==> src/rtl/packet_rx_pkg.sv <==
// Shared frame constants and state encoding for the packet transmitter and receiver.
package packet_rx_pkg;
    localparam int         PKT_DATA_WIDTH = 54;
    localparam int         NBYTES         = 8;
    localparam int         DATA_BYTES     = NBYTES - 2;
    localparam logic       START_BIT      = 1'b1;
    localparam logic [7:0] STOP_BYTE      = 8'h00;

    typedef enum logic [1:0] {
        ST_IDLE = 2'd0,
        ST_DATA = 2'd1,
        ST_STOP = 2'd2
    } rx_state_e;
endpackage

==> src/rtl/packet_rx_parity.sv <==
// Even-parity generator shared with the transmitter: XOR of every payload bit.
module packet_rx_parity #(
    parameter int DATA_WIDTH = 54
) (
    input  logic [DATA_WIDTH-1:0] data,
    output logic                  parity
);
    assign parity = ^data;
endmodule

==> src/rtl/packet_rx.sv <==
// Byte-serial 8-byte frame receiver: start/parity byte, six payload bytes, stop byte.
module packet_rx
    import packet_rx_pkg::*;
#(
    parameter int DATA_WIDTH = PKT_DATA_WIDTH
) (
    input  logic                  clk,
    input  logic                  rst,
    input  logic                  en,
    input  logic [7:0]            di,
    output logic [DATA_WIDTH-1:0] data_o,
    output logic                  valid_o,
    output logic                  parity_err_o,
    output logic                  frame_err_o
);
    generate
        if (DATA_WIDTH != PKT_DATA_WIDTH) begin : g_width_chk
            $error("packet_rx: only DATA_WIDTH=54 is supported");
        end
    endgenerate

    rx_state_e             state, state_n;
    logic [2:0]            cnt, cnt_n;
    logic [DATA_WIDTH-1:0] payload, payload_n;
    logic                  par_bit, par_bit_n;
    logic                  par_calc;
    logic                  ok_n, perr_n, ferr_n;

    packet_rx_parity #(.DATA_WIDTH(DATA_WIDTH)) u_parity (
        .data   (payload),
        .parity (par_calc)
    );

    always_comb begin
        state_n   = state;
        cnt_n     = cnt;
        payload_n = payload;
        par_bit_n = par_bit;
        ok_n      = 1'b0;
        perr_n    = 1'b0;
        ferr_n    = 1'b0;
        case (state)
            ST_IDLE: begin
                if (en && di[7] == START_BIT) begin
                    par_bit_n = di[6];
                    payload_n = {{(DATA_WIDTH-6){1'b0}}, di[5:0]};
                    cnt_n     = '0;
                    state_n   = ST_DATA;
                end
            end
            ST_DATA: begin
                if (en) begin
                    payload_n = {payload[DATA_WIDTH-9:0], di};
                    cnt_n     = cnt + 3'd1;
                    if (cnt == 3'(DATA_BYTES - 1))
                        state_n = ST_STOP;
                end else begin
                    ferr_n    = 1'b1;
                    payload_n = '0;
                    state_n   = ST_IDLE;
                end
            end
            ST_STOP: begin
                if (!en) begin
                    ferr_n    = 1'b1;
                    payload_n = '0;
                    state_n   = ST_IDLE;
                end else if (di == STOP_BYTE) begin
                    // data_o is loaded from the current payload, so clearing the next one is safe
                    if (par_bit == par_calc) ok_n = 1'b1;
                    else                     perr_n = 1'b1;
                    payload_n = '0;
                    state_n   = ST_IDLE;
                end else begin
                    ferr_n = 1'b1;
                    if (di[7] == START_BIT) begin
                        par_bit_n = di[6];
                        payload_n = {{(DATA_WIDTH-6){1'b0}}, di[5:0]};
                        cnt_n     = '0;
                        state_n   = ST_DATA;
                    end else begin
                        payload_n = '0;
                        state_n   = ST_IDLE;
                    end
                end
            end
            default: state_n = ST_IDLE;
        endcase
    end

    always_ff @(posedge clk or posedge rst) begin
        if (rst) begin
            state        <= ST_IDLE;
            cnt          <= '0;
            payload      <= '0;
            par_bit      <= 1'b0;
            data_o       <= '0;
            valid_o      <= 1'b0;
            parity_err_o <= 1'b0;
            frame_err_o  <= 1'b0;
        end else begin
            state        <= state_n;
            cnt          <= cnt_n;
            payload      <= payload_n;
            par_bit      <= par_bit_n;
            valid_o      <= ok_n;
            parity_err_o <= perr_n;
            frame_err_o  <= ferr_n;
            if (ok_n) data_o <= payload;
        end
    end
endmodule

==> config.mk <==
export PLATFORM = asap7
export DESIGN_NAME = packet_rx
export DESIGN_NICKNAME = d
export VERILOG_FILES = /design/src/rtl/packet_rx_pkg.sv /design/src/rtl/packet_rx_parity.sv /design/src/rtl/packet_rx.sv
export SDC_FILE = /design/constraint.sdc
export NUM_CORES = 1
export LEC_CHECK = 0
export ABC_AREA = 0
export BUFFER_PORTS_ARGS = -buffer_cell BUFx2_ASAP7_75t_R
export CORE_MARGIN = 2.5
export CORE_UTILIZATION = 64
export CORNER = WC
export CTS_BUF_LIST = BUFx4_ASAP7_75t_R BUFx8_ASAP7_75t_R BUFx16f_ASAP7_75t_R
export DETAILED_ROUTE_END_ITERATION = 8
export PLACE_DENSITY = 0.9
export SYNTH_ARGS = -nofsm -noshare
export SYNTH_HDL_FRONTEND = slang
export SYNTH_SLANG_ARGS = --single-unit
==> constraint.sdc <==
# times in ps, capacitances in fF
create_clock -name clk -period 1440 [get_ports clk]
set_clock_uncertainty 5 [all_clocks]
set_input_delay 288 -clock clk [delete_from_list [all_inputs] [get_ports clk]]
set_output_delay 288 -clock clk [all_outputs]
set_load 1 [all_outputs]
==> run_results.csv, run 1 <==
group,metric,value,unit
finish,antenna_cells,0,
floorplan,fp-row-count,41,
sta,maxSlewHeadroom,14.6,%
sta,finalHoldViolCount,0,
sta,fmax,1.29,GHz
grt,grt_pass1_vias,4776,
synthesis,synth-simple-area-share,3.17,%
power_and_ir_drop,power,0.000267,W
status,status,"finished, final reports clean",
min_path,hold_end,"data_o[49]$_DFFE_PP0P_",
route,wire_per_inst,2.19,um
worst_setup_path,cp-start-kind,"primary input",
clock_network,clockRootBuffer,"BUFx4",
sta,finalSetupViolations,0,
synthesis,synth_comb_area_leader,"compound AO/OA/AOI/OAI gates",
worst_setup_path,crit_start,"en",
floorplan,die_width,16.4,um
finish,n_fill_cell,491,
power_and_ir_drop,power.net_switching,0.000112,W
finish,synthToLayoutAreaGrowth,18.9,%
synthesis,yosysUniqueCellTypes,24,
sta,maxSlewViolCount,0,
clock_network,cts_tree,"built",
synthesis,synth-xor-area-share,10.9,%
sta,period_share,54.0,%
sta,period_needed,777,ps
finish,regArea,44.4,um2
worst_setup_path,r2r-end,"data_o[41]$_DFFE_PP0P_",
worst_setup_path,end_kind,"register",
clock_network,clockBufferDepth,2,
min_path,holdPathStages,1,
route,drc,0,
synthesis,syn_inst,472,
worst_setup_path,reg2reg_depth,9,
worst_setup_path,path_delay_family,"buffers and inverters",
worst_setup_path,worstPathRequired,1556,ps
route,ant_nets,0,
synthesis,ys_ff_latch,117,
min_path,hold_start,"payload[49]$_DFFE_PP0P_",
worst_setup_path,slowest_delay,154,ps
power_and_ir_drop,pwr-share-clk,40.1,%
synthesis,netlist_area,83.3,um2
route,drt_iter0_markers,131,
clock_network,cts_resized,0,
worst_setup_path,slowest_stage,"BUFx2",
synthesis,yosys_warnings,1,
power_and_ir_drop,p_seq_share,25.2,%
power_and_ir_drop,power_frac_comb,34.7,%
power_and_ir_drop,peakVddDrop,0.00206,V
floorplan,initial_core_util,66.4,%
finish,final_util,78.9,%
clock_network,clk_latency,156,ps
grt,grt_max_degree,73,
grt,grt_pass1_wl,2.62,mm
worst_setup_path,rr_startpoint,"payload[36]$_DFFE_PP0P_",
power_and_ir_drop,swShare,41.9,%
route,vias_per_cell,6.87,
worst_setup_path,crit_path_max_fanout,56,
job,drv_cap,0,
finish,final_nets,661,
power_and_ir_drop,p_per_area,2690,mW/mm2
synthesis,synth_top_flop_cell,"DFFASRHQNx1",
route,wl,1.63,mm
grt,overflow,0,
power_and_ir_drop,p_int,0.000154,W
clock_network,cts_sinks,117,
sta,rsz0062_at_grt,"false",
route,dr.pass1.iters,5,
clock_network,htreeDepth,4,
placement,numPortBuffers,67,
floorplan,ioPinCount,68,
finish,drive_gt1_share,30.8,%
worst_setup_path,path_buf_inv,4,
min_path,hold_path.class,"reg2reg",
clock_network,ctsHoldBuffers,0,
clock_network,clkTransAtPathRegs,20,ps
worst_setup_path,crit_type,"in2reg",
synthesis,async_reset_ff_share,100,%
clock_network,postCtsSetupBuffers,0,
power_and_ir_drop,leakagePower,1070,nW
sta,setup_tns,0,ps
worst_setup_path,r2r_slack,676,ps
grt,track_usage,7.65,%
synthesis,synth_fa_ha_area_share,0,%
clock_network,numCtsBuffers,17,
floorplan,core-area,126,um2
placement,place_congestion,0.540,
worst_setup_path,critPathArrivalTime,892,ps
placement,hpwlAfterDp,1.08,mm
sta,tightest_slew,273,ps
synthesis,synth-compound-area-share,24.5,%
synthesis,postSynthAreaPerCell,0.176,um2
synthesis,seq_area_frac_synth,53.2,%
route,vias,5119,
worst_setup_path,cp_cell_sequence,"BUFx2 > INVx1 > OR3x1 > OR3x1 > BUFx3 > NOR2x2 > BUFx2 > AOI21x1",
floorplan,die-area,269,um2
floorplan,dieHeight,16.4,um
finish,multiInputGateArea,32.1,um2
==> power groups by stage <==
stage                     Clock (W)  Sequential, W  Combinational (W)
after global routing       0.000110      0.0000674          0.0000967
after global placement            0      0.0000681          0.0000888
after CTS                  0.000107      0.0000671          0.0000935
final                      0.000107      0.0000671          0.0000924
after floorplan                   0      0.0000674           0.000163
after detailed placement          0      0.0000682          0.0000913
==> state kept, by name, indices dropped and copies added, names as in the netlist <==
name          flops
cnt               3
payload          54
valid_o           1
data_o           54
par_bit           1
frame_err_o       1
state             2
parity_err_o      1
==> worst max path at each step <==
stage / end / slack, ps / cells after the start
global route: data_o[24]$_DFFE_PP0P_ / 645 / 8
finish: data_o[41]$_DFFE_PP0P_ / 663 / 8
CTS: data_o[24]$_DFFE_PP0P_ / 679 / 8
floorplan: cnt[0]$_DFFE_PP0P_ / 594 / 1
detailed placement: data_o[28]$_DFFE_PP0P_ / 541 / 8
global placement: data_o[27]$_DFFE_PP0P_ / 560 / 8
==> per-stage QoR <==
stage / hold WS (ps) / cell area, um2 / worst slack [ps] / std cells
after floorplan: 82.2 / 88.4 / 594 / 588
after global placement: 86.3 / 92.4 / 560 / 713
after detailed placement: 86.8 / 92.4 / 541 / 713
after CTS: 83.8 / 99.0 / 679 / 745
after global routing: 87.2 / 99.0 / 645 / 745
final: 83.4 / 99.0 / 663 / 745
==> kinds of logic (layout without fill, tap and decap cells) <==
logic type,Yosys count,count (layout)
and+or+nand+nor,29,29
buffers and inverters,98,173
other,1,117
xor gates and xnor gates,55,55
AOI/OAI and AO/OA,172,172
DFF,117,117
==> layout by cell type (no fill, tap or decap), drive strengths merged <==
| master | n |
|---|---|
| AO22 | 1 |
| OR2 | 1 |
| NAND2 | 4 |
| XOR2 | 7 |
| AND3 | 3 |
| OR4 | 3 |
| TIEHI | 117 |
| INV | 81 |
| DFFASRHQN | 117 |
| OAI22 | 49 |
| XNOR2 | 48 |
| AO32 | 1 |
| AO21 | 10 |
| OR3 | 7 |
| AND2 | 3 |
| OA21 | 56 |
| OAI21 | 1 |
| NOR2 | 8 |
| BUF | 92 |
| AOI21 | 54 |
==> per-layer routing <==
layer	wire length [um]	share of wire, %	vias up	global-route usage (%)
M1	-	-	1781	-
M2	491	30	2859	15.2
M3	881	54	422	16.6
M4	205	13	57	3.13
M5	55	3.4	0	2.35
M6	0	0	0	0
M7	0	0	-	0
==> synthesized netlist by cell type, drive strengths merged (3+ instances only) <==
cell type  number  area (um2)
OR4             3       0.306
AND3            3       0.262
XNOR2          48        7.96
XOR2            7        1.12
DFFASRHQN     117        44.4
AOI21          54        6.30
NOR2            8       0.758
AND2            3       0.262
OA21           56        5.72
AO21           10       0.875
NAND2           4       0.350
OAI22          49        7.14
OR3             7       0.612
BUF            30        3.81
INV            68        2.97
==> layout make-up <==
cell class	count	area share, %
clock inverter	13	1.00
tie	117	5.17
multi-input combinational	256	32.4
clock buffer	19	5.64
inverter	68	3.05
tap	82	2.42
timing repair buffer	73	5.48
sequential	117	44.8
No activity file was read; power rests on OpenSTA's default activity.
==> run 2, diff against run 1 <==
CORE_UTILIZATION = 59   (was 64)
PLACE_DENSITY = 0.85   (was 0.9)
clock period = 731 ps   (was 1440 ps; I/O delays follow)
==> run 2 against run 1 <==
Effect of this change:
- worst setup slack worse by 570 ps
- flip-flop and latch count unchanged
- hold slack worse by 64 ps
- register-to-register slack worse by 580 ps
- sequential share of layout area down 0.39 points
- count of clock-buffer cells in the layout up 8
- design area up 0.87%
- first-iteration DRC count up 19%
- non-clock buffer count up 3
- critical endpoint is now data_o[23]$_DFFE_PP0P_
==> run_results.csv, run 2 (synthesis gave the netlist of run 1 again) <==
group,metric,value,unit
worst_setup_path,worstPathRequired,840,ps
route,ant_nets,0,
worst_setup_path,rr_startpoint,"payload[36]$_DFFE_PP0P_",
worst_setup_path,critPathArrivalTime,749,ps
sta,finalSetupViolations,0,
min_path,hold_end,"payload[2]$_DFFE_PP0P_",
sta,rsz0062_at_grt,"false",
worst_setup_path,r2r_slack,92,ps
min_path,hold_start,"di[2]",
finish,mostFrequentLayoutCells,"DFFASRHQNx1 (117), TIEHIx1 (117), BUFx2 (69), INVx1 (67), OA21x2 (56)",
route,drt_iter0_markers,156,
finish,antenna_cells,0,
grt,track_usage,6.85,%
grt,grt_pass1_wl,2.53,mm
clock_network,clockBufferDepth,2,
floorplan,die-area,285,um2
placement,hpwlAfterDp,1.12,mm
clock_network,numCtsBuffers,17,
worst_setup_path,r2r-end,"data_o[23]$_DFFE_PP0P_",
route,drc,0,
sta,hold_ws,19.9,ps
floorplan,initial_core_util,60.7,%
clock_network,clk_latency,156,ps
sta,setup_tns,0,ps
worst_setup_path,cp-start-kind,"register",
floorplan,die_width,16.9,um
clock_network,postCtsSetupBuffers,0,
grt,overflow,0,
job,drv_cap,0,
floorplan,core-area,137,um2
min_path,holdPathStages,2,
worst_setup_path,end_kind,"register",
worst_setup_path,crit_path_max_fanout,30,
route,wire_per_inst,2.09,um
power_and_ir_drop,peakVddDrop,0.00327,V
power_and_ir_drop,leakagePower,1090,nW
finish,drive_gt1_share,30.9,%
floorplan,dieHeight,16.9,um
sta,tightest_slew,242,ps
clock_network,cts_resized,0,
clock_network,clkTransAtPathRegs,20,ps
power_and_ir_drop,p_per_area,5290,mW/mm2
sta,finalHoldViolCount,0,
worst_setup_path,reg2reg_depth,9,
sta,maxSlewViolCount,0,
finish,n_fill_cell,619,
sta,period_share,87.4,%
status,status,"finished, final reports clean",
floorplan,ioPinCount,68,
clock_network,ctsHoldBuffers,0,
finish,final_nets,664,
min_path,hold_path.class,"in2reg",
grt,grt_max_degree,68,
placement,numPortBuffers,67,
clock_network,clockRootBuffer,"BUFx4",
sta,period_needed,639,ps
clock_network,cts_sinks,117,
sta,maxSlewHeadroom,24.3,%
clock_network,htreeDepth,4,
route,vias_per_cell,6.77,
placement,place_inst,720,
clock_network,cts_tree,"built",
floorplan,fp-row-count,43,
route,dr.pass1.iters,2,
placement,place_congestion,0.548,
finish,reg.largest.list,"data_o: 54 flops, payload: 54 flops, cnt: 3 flops",
route,wl,1.57,mm
finish,synthToLayoutAreaGrowth,19.9,%
route,vias,5076,
sta,fmax,1.56,GHz
worst_setup_path,crit_type,"reg2reg",
grt,grt_pass1_vias,4755,
finish,stdcell_count,750,
## run 2: final cells by class
class / instances / area (um2) / share of cell area (%)
clock buffer: 27 / 6.84 / 6.85
sequential: 117 / 44.4 / 44.4
multi-input combinational: 256 / 32.1 / 32.2
timing repair buffer: 76 / 5.73 / 5.74
clock inverter: 3 / 0.175 / 0.175
inverter: 68 / 3.02 / 3.02
tap: 86 / 2.51 / 2.51
tie: 117 / 5.12 / 5.12
## run 2: layer usage
layer	GRT usage (%)	wire [um]	vias to the layer above	part of all wire [%]
M1	-	-	1785	-
M2	13.7	484	2880	31
M3	14.4	846	349	54
M4	3.16	182	62	12
M5	2.19	51	0	3.3
M6	0	0	0	0
M7	0	0	-	0
## run 2: report_power, final
part	switching (W)	internal (W)	leakage (nW)
Clock	0.0000640	0.000159	147
Combinational	0.000126	0.0000477	661
Sequential	0.0000125	0.000119	286
Total	0.000202	0.000325	1090
## run 2: worst max-delay path: stages (launching register included)
cell	delay, ps
DFFASRHQNx1	128
XOR2x2	69
XNOR2x2	56
XNOR2x1	21
XNOR2x2	58
XNOR2x1	35
XNOR2x1	45
BUFx2	85
OA21x2	63
AOI21x1	20
## run 2: how the worst max path moves through the flow
stage | start | to | slack, ps | depth (start not counted)
after floorplan | rst | cnt[0]$_DFFE_PP0P_ | 27 | 1
after global placement | payload[36]$_DFFE_PP0P_ | data_o[7]$_DFFE_PP0P_ | 111 | 9
after detailed placement | payload[29]$_DFFE_PP0P_ | data_o[13]$_DFFE_PP0P_ | 103 | 9
after CTS | payload[29]$_DFFE_PP0P_ | data_o[38]$_DFFE_PP0P_ | 94 | 9
after global routing | payload[29]$_DFFE_PP0P_ | data_o[27]$_DFFE_PP0P_ | 74 | 9
final | payload[36]$_DFFE_PP0P_ | data_o[23]$_DFFE_PP0P_ | 92 | 9
## run 2: stage by stage
stage | setup slack (ps) | total power (W) | area, um2 | utilization (%)
detailed placement | 103 | 0.000309 | 92.8 | 67.6
global placement | 111 | 0.000307 | 92.8 | 67.6
finish | 91.8 | 0.000529 | 99.9 | 72.7
global route | 74.2 | 0.000537 | 99.9 | 72.7
floorplan | 26.6 | 0.000452 | 88.4 | -
CTS | 94.3 | 0.000531 | 99.9 | 72.7
==> run 3, diff against run 2 <==
CORE_UTILIZATION = 64   (was 59)
PLACE_DENSITY = 0.9   (was 0.85)
clock period = 810 ps   (was 731 ps; I/O delays follow)
==> run 3 against run 2 <==
Effect of this change:
- first-iteration DRC count grew 19%
- largest power group unchanged
- highest routed layer unchanged
- global-route usage is 0.64 points higher
- clock power decreased by 15%
- utilization grew 6.2 points
- critical path depth unchanged
- critical endpoint is now data_o[33]$_DFFE_PP0P_
==> run_results.csv, run 3 (synthesis gave the netlist of run 1 again) <==
group,metric,value,unit
floorplan,die_width,16.4,um
finish,regArea,44.4,um2
finish,reg.largest.list,"data_o: 54 flops, payload: 54 flops, cnt: 3 flops",
floorplan,dieHeight,16.4,um
floorplan,fp-row-count,41,
route,drt_iter0_markers,186,
floorplan,ioPinCount,68,
floorplan,die-area,269,um2
worst_setup_path,cp-start-kind,"register",
grt,grt_max_degree,72,
power_and_ir_drop,leakagePower,1080,nW
clock_network,clockBufferDepth,2,
placement,pre_cts_ws,167,ps
finish,drive_gt1_share,30.9,%
clock_network,cts_sinks,117,
clock_network,clk_latency,157,ps
sta,setup_ws,144,ps
grt,grt_pass1_wl,2.57,mm
sta,period_share,82.3,%
worst_setup_path,path_buf_inv,1,
placement,numPortBuffers,67,
sta,tightest_slew,282,ps
min_path,hold_path.class,"in2reg",
finish,antenna_cells,0,
worst_setup_path,cpMostUsedCell,"XNOR2x1",
worst_setup_path,critPathArrivalTime,776,ps
route,m2_length,496,um
route,wire_per_inst,2.16,um
route,wl,1.61,mm
finish,synthToLayoutAreaGrowth,19.0,%
floorplan,core-area,126,um2
worst_setup_path,cp_cell_sequence,"XOR2x2 > XNOR2x1 > XNOR2x2 > XNOR2x1 > XNOR2x1 > XNOR2x1 > BUFx3 > OA21x2 > AOI21x1",
clock_network,postCtsSetupBuffers,0,
route,routed.top_layer,"M5",
sta,maxSlewHeadroom,11.9,%
sta,maxSlewViolCount,0,
finish,multiInputGateArea,32.1,um2
clock_network,numCtsBuffers,17,
power_and_ir_drop,p_per_area,4490,mW/mm2
clock_network,cts_resized,0,
sta,rsz0062_at_grt,"false",
worst_setup_path,slowest_stage,"DFFASRHQNx1",
floorplan,initial_core_util,66.4,%
placement,hpwlAfterDp,1.08,mm
route,wl_m3,862,um
route,m4_length,209,um
job,drv_cap,0,
placement,place_congestion,0.542,
route,vias_per_cell,6.86,
clock_network,clockRootBuffer,"BUFx4",
worst_setup_path,r2r_slack,144,ps
finish,stdcell_count,746,
sta,period_needed,666,ps
placement,place_inst,715,
worst_setup_path,slowest_delay,124,ps
worst_setup_path,end_kind,"register",
sta,fmax,1.50,GHz
clock_network,clkTransAtPathRegs,20,ps
route,ant_nets,0,
worst_setup_path,crit_path_max_fanout,55,
grt,grt_pass1_vias,4685,
worst_setup_path,crit_type,"reg2reg",
sta,finalSetupViolations,0,
clock_network,ctsHoldBuffers,0,
sta,finalHoldViolCount,0,
finish,final_util,78.9,%
power_and_ir_drop,peakVddDrop,0.00481,V
finish,n_fill_cell,486,
status,status,"finished, final reports clean",
worst_setup_path,path_delay_family,"XOR/XNOR gates",
worst_setup_path,worstPathRequired,919,ps
sta,setup_tns,0,ps
route,dr.pass1.iters,4,
route,vias,5120,
route,drc,0,
finish,final_nets,663,
grt,track_usage,7.49,%
clock_network,cts_tree,"built",
finish,mostFrequentLayoutCells,"DFFASRHQNx1 (117), TIEHIx1 (117), BUFx2 (68), INVx1 (67), OA21x2 (56)",
grt,overflow,0,
clock_network,htreeDepth,4,
==> run 3: per-stage QoR <==
step | area (um2) | total power [W] | hold WS [ps]
2_1_floorplan | 88.4 | 0.000408 | 82.2
4_1_cts | 99.1 | 0.000449 | 32.7
6_report | 99.1 | 0.000445 | 33.3
3_5_place_dp | 92.6 | 0.000261 | 87.7
5_1_grt | 99.1 | 0.000455 | 28.4
3_3_place_gp | 92.6 | 0.000262 | 85.6
==> run 3: report_power, final <==
group	internal (W)	switching (W)
Clock	0.000127	0.0000620
Sequential	0.000107	0.0000115
Combinational	0.0000396	0.0000970
==> run 3: area by class of cell <==
type | instances | area share (%)
Sequential cell | 117 | 44.8
Multi-Input combinational cell | 256 | 32.4
Clock buffer | 21 | 5.84
Timing Repair Buffer | 75 | 5.68
Tie cell | 117 | 5.16
Inverter | 68 | 3.05
Tap cell | 82 | 2.41
Clock inverter | 10 | 0.691
==> run 3: path summary, 6_finish.rpt <==
path                                          from                      to  cells past startpoint
max                        payload[44]$_DFFE_PP0P_  data_o[33]$_DFFE_PP0P_                      9
min                                          di[0]  payload[0]$_DFFE_PP0P_                      2
max reg2reg                payload[44]$_DFFE_PP0P_  data_o[33]$_DFFE_PP0P_                      9
min reg2reg                payload[49]$_DFFE_PP0P_  data_o[49]$_DFFE_PP0P_                      1
max in group asynchronous                      rst  data_o[39]$_DFFE_PP0P_                      3
min in group asynchronous                      rst  data_o[18]$_DFFE_PP0P_                      2
==> run 3: routing by layer <==
| layer | GRT usage (%) | vias to the layer above |
|---|---|---|
| M7 | 0 | - |
| M3 | 15.6 | 417 |
| M5 | 1.99 | 0 |
| M6 | 0 | 0 |
| M2 | 15.5 | 2870 |
| M1 | - | 1783 |
| M4 | 3.47 | 50 |
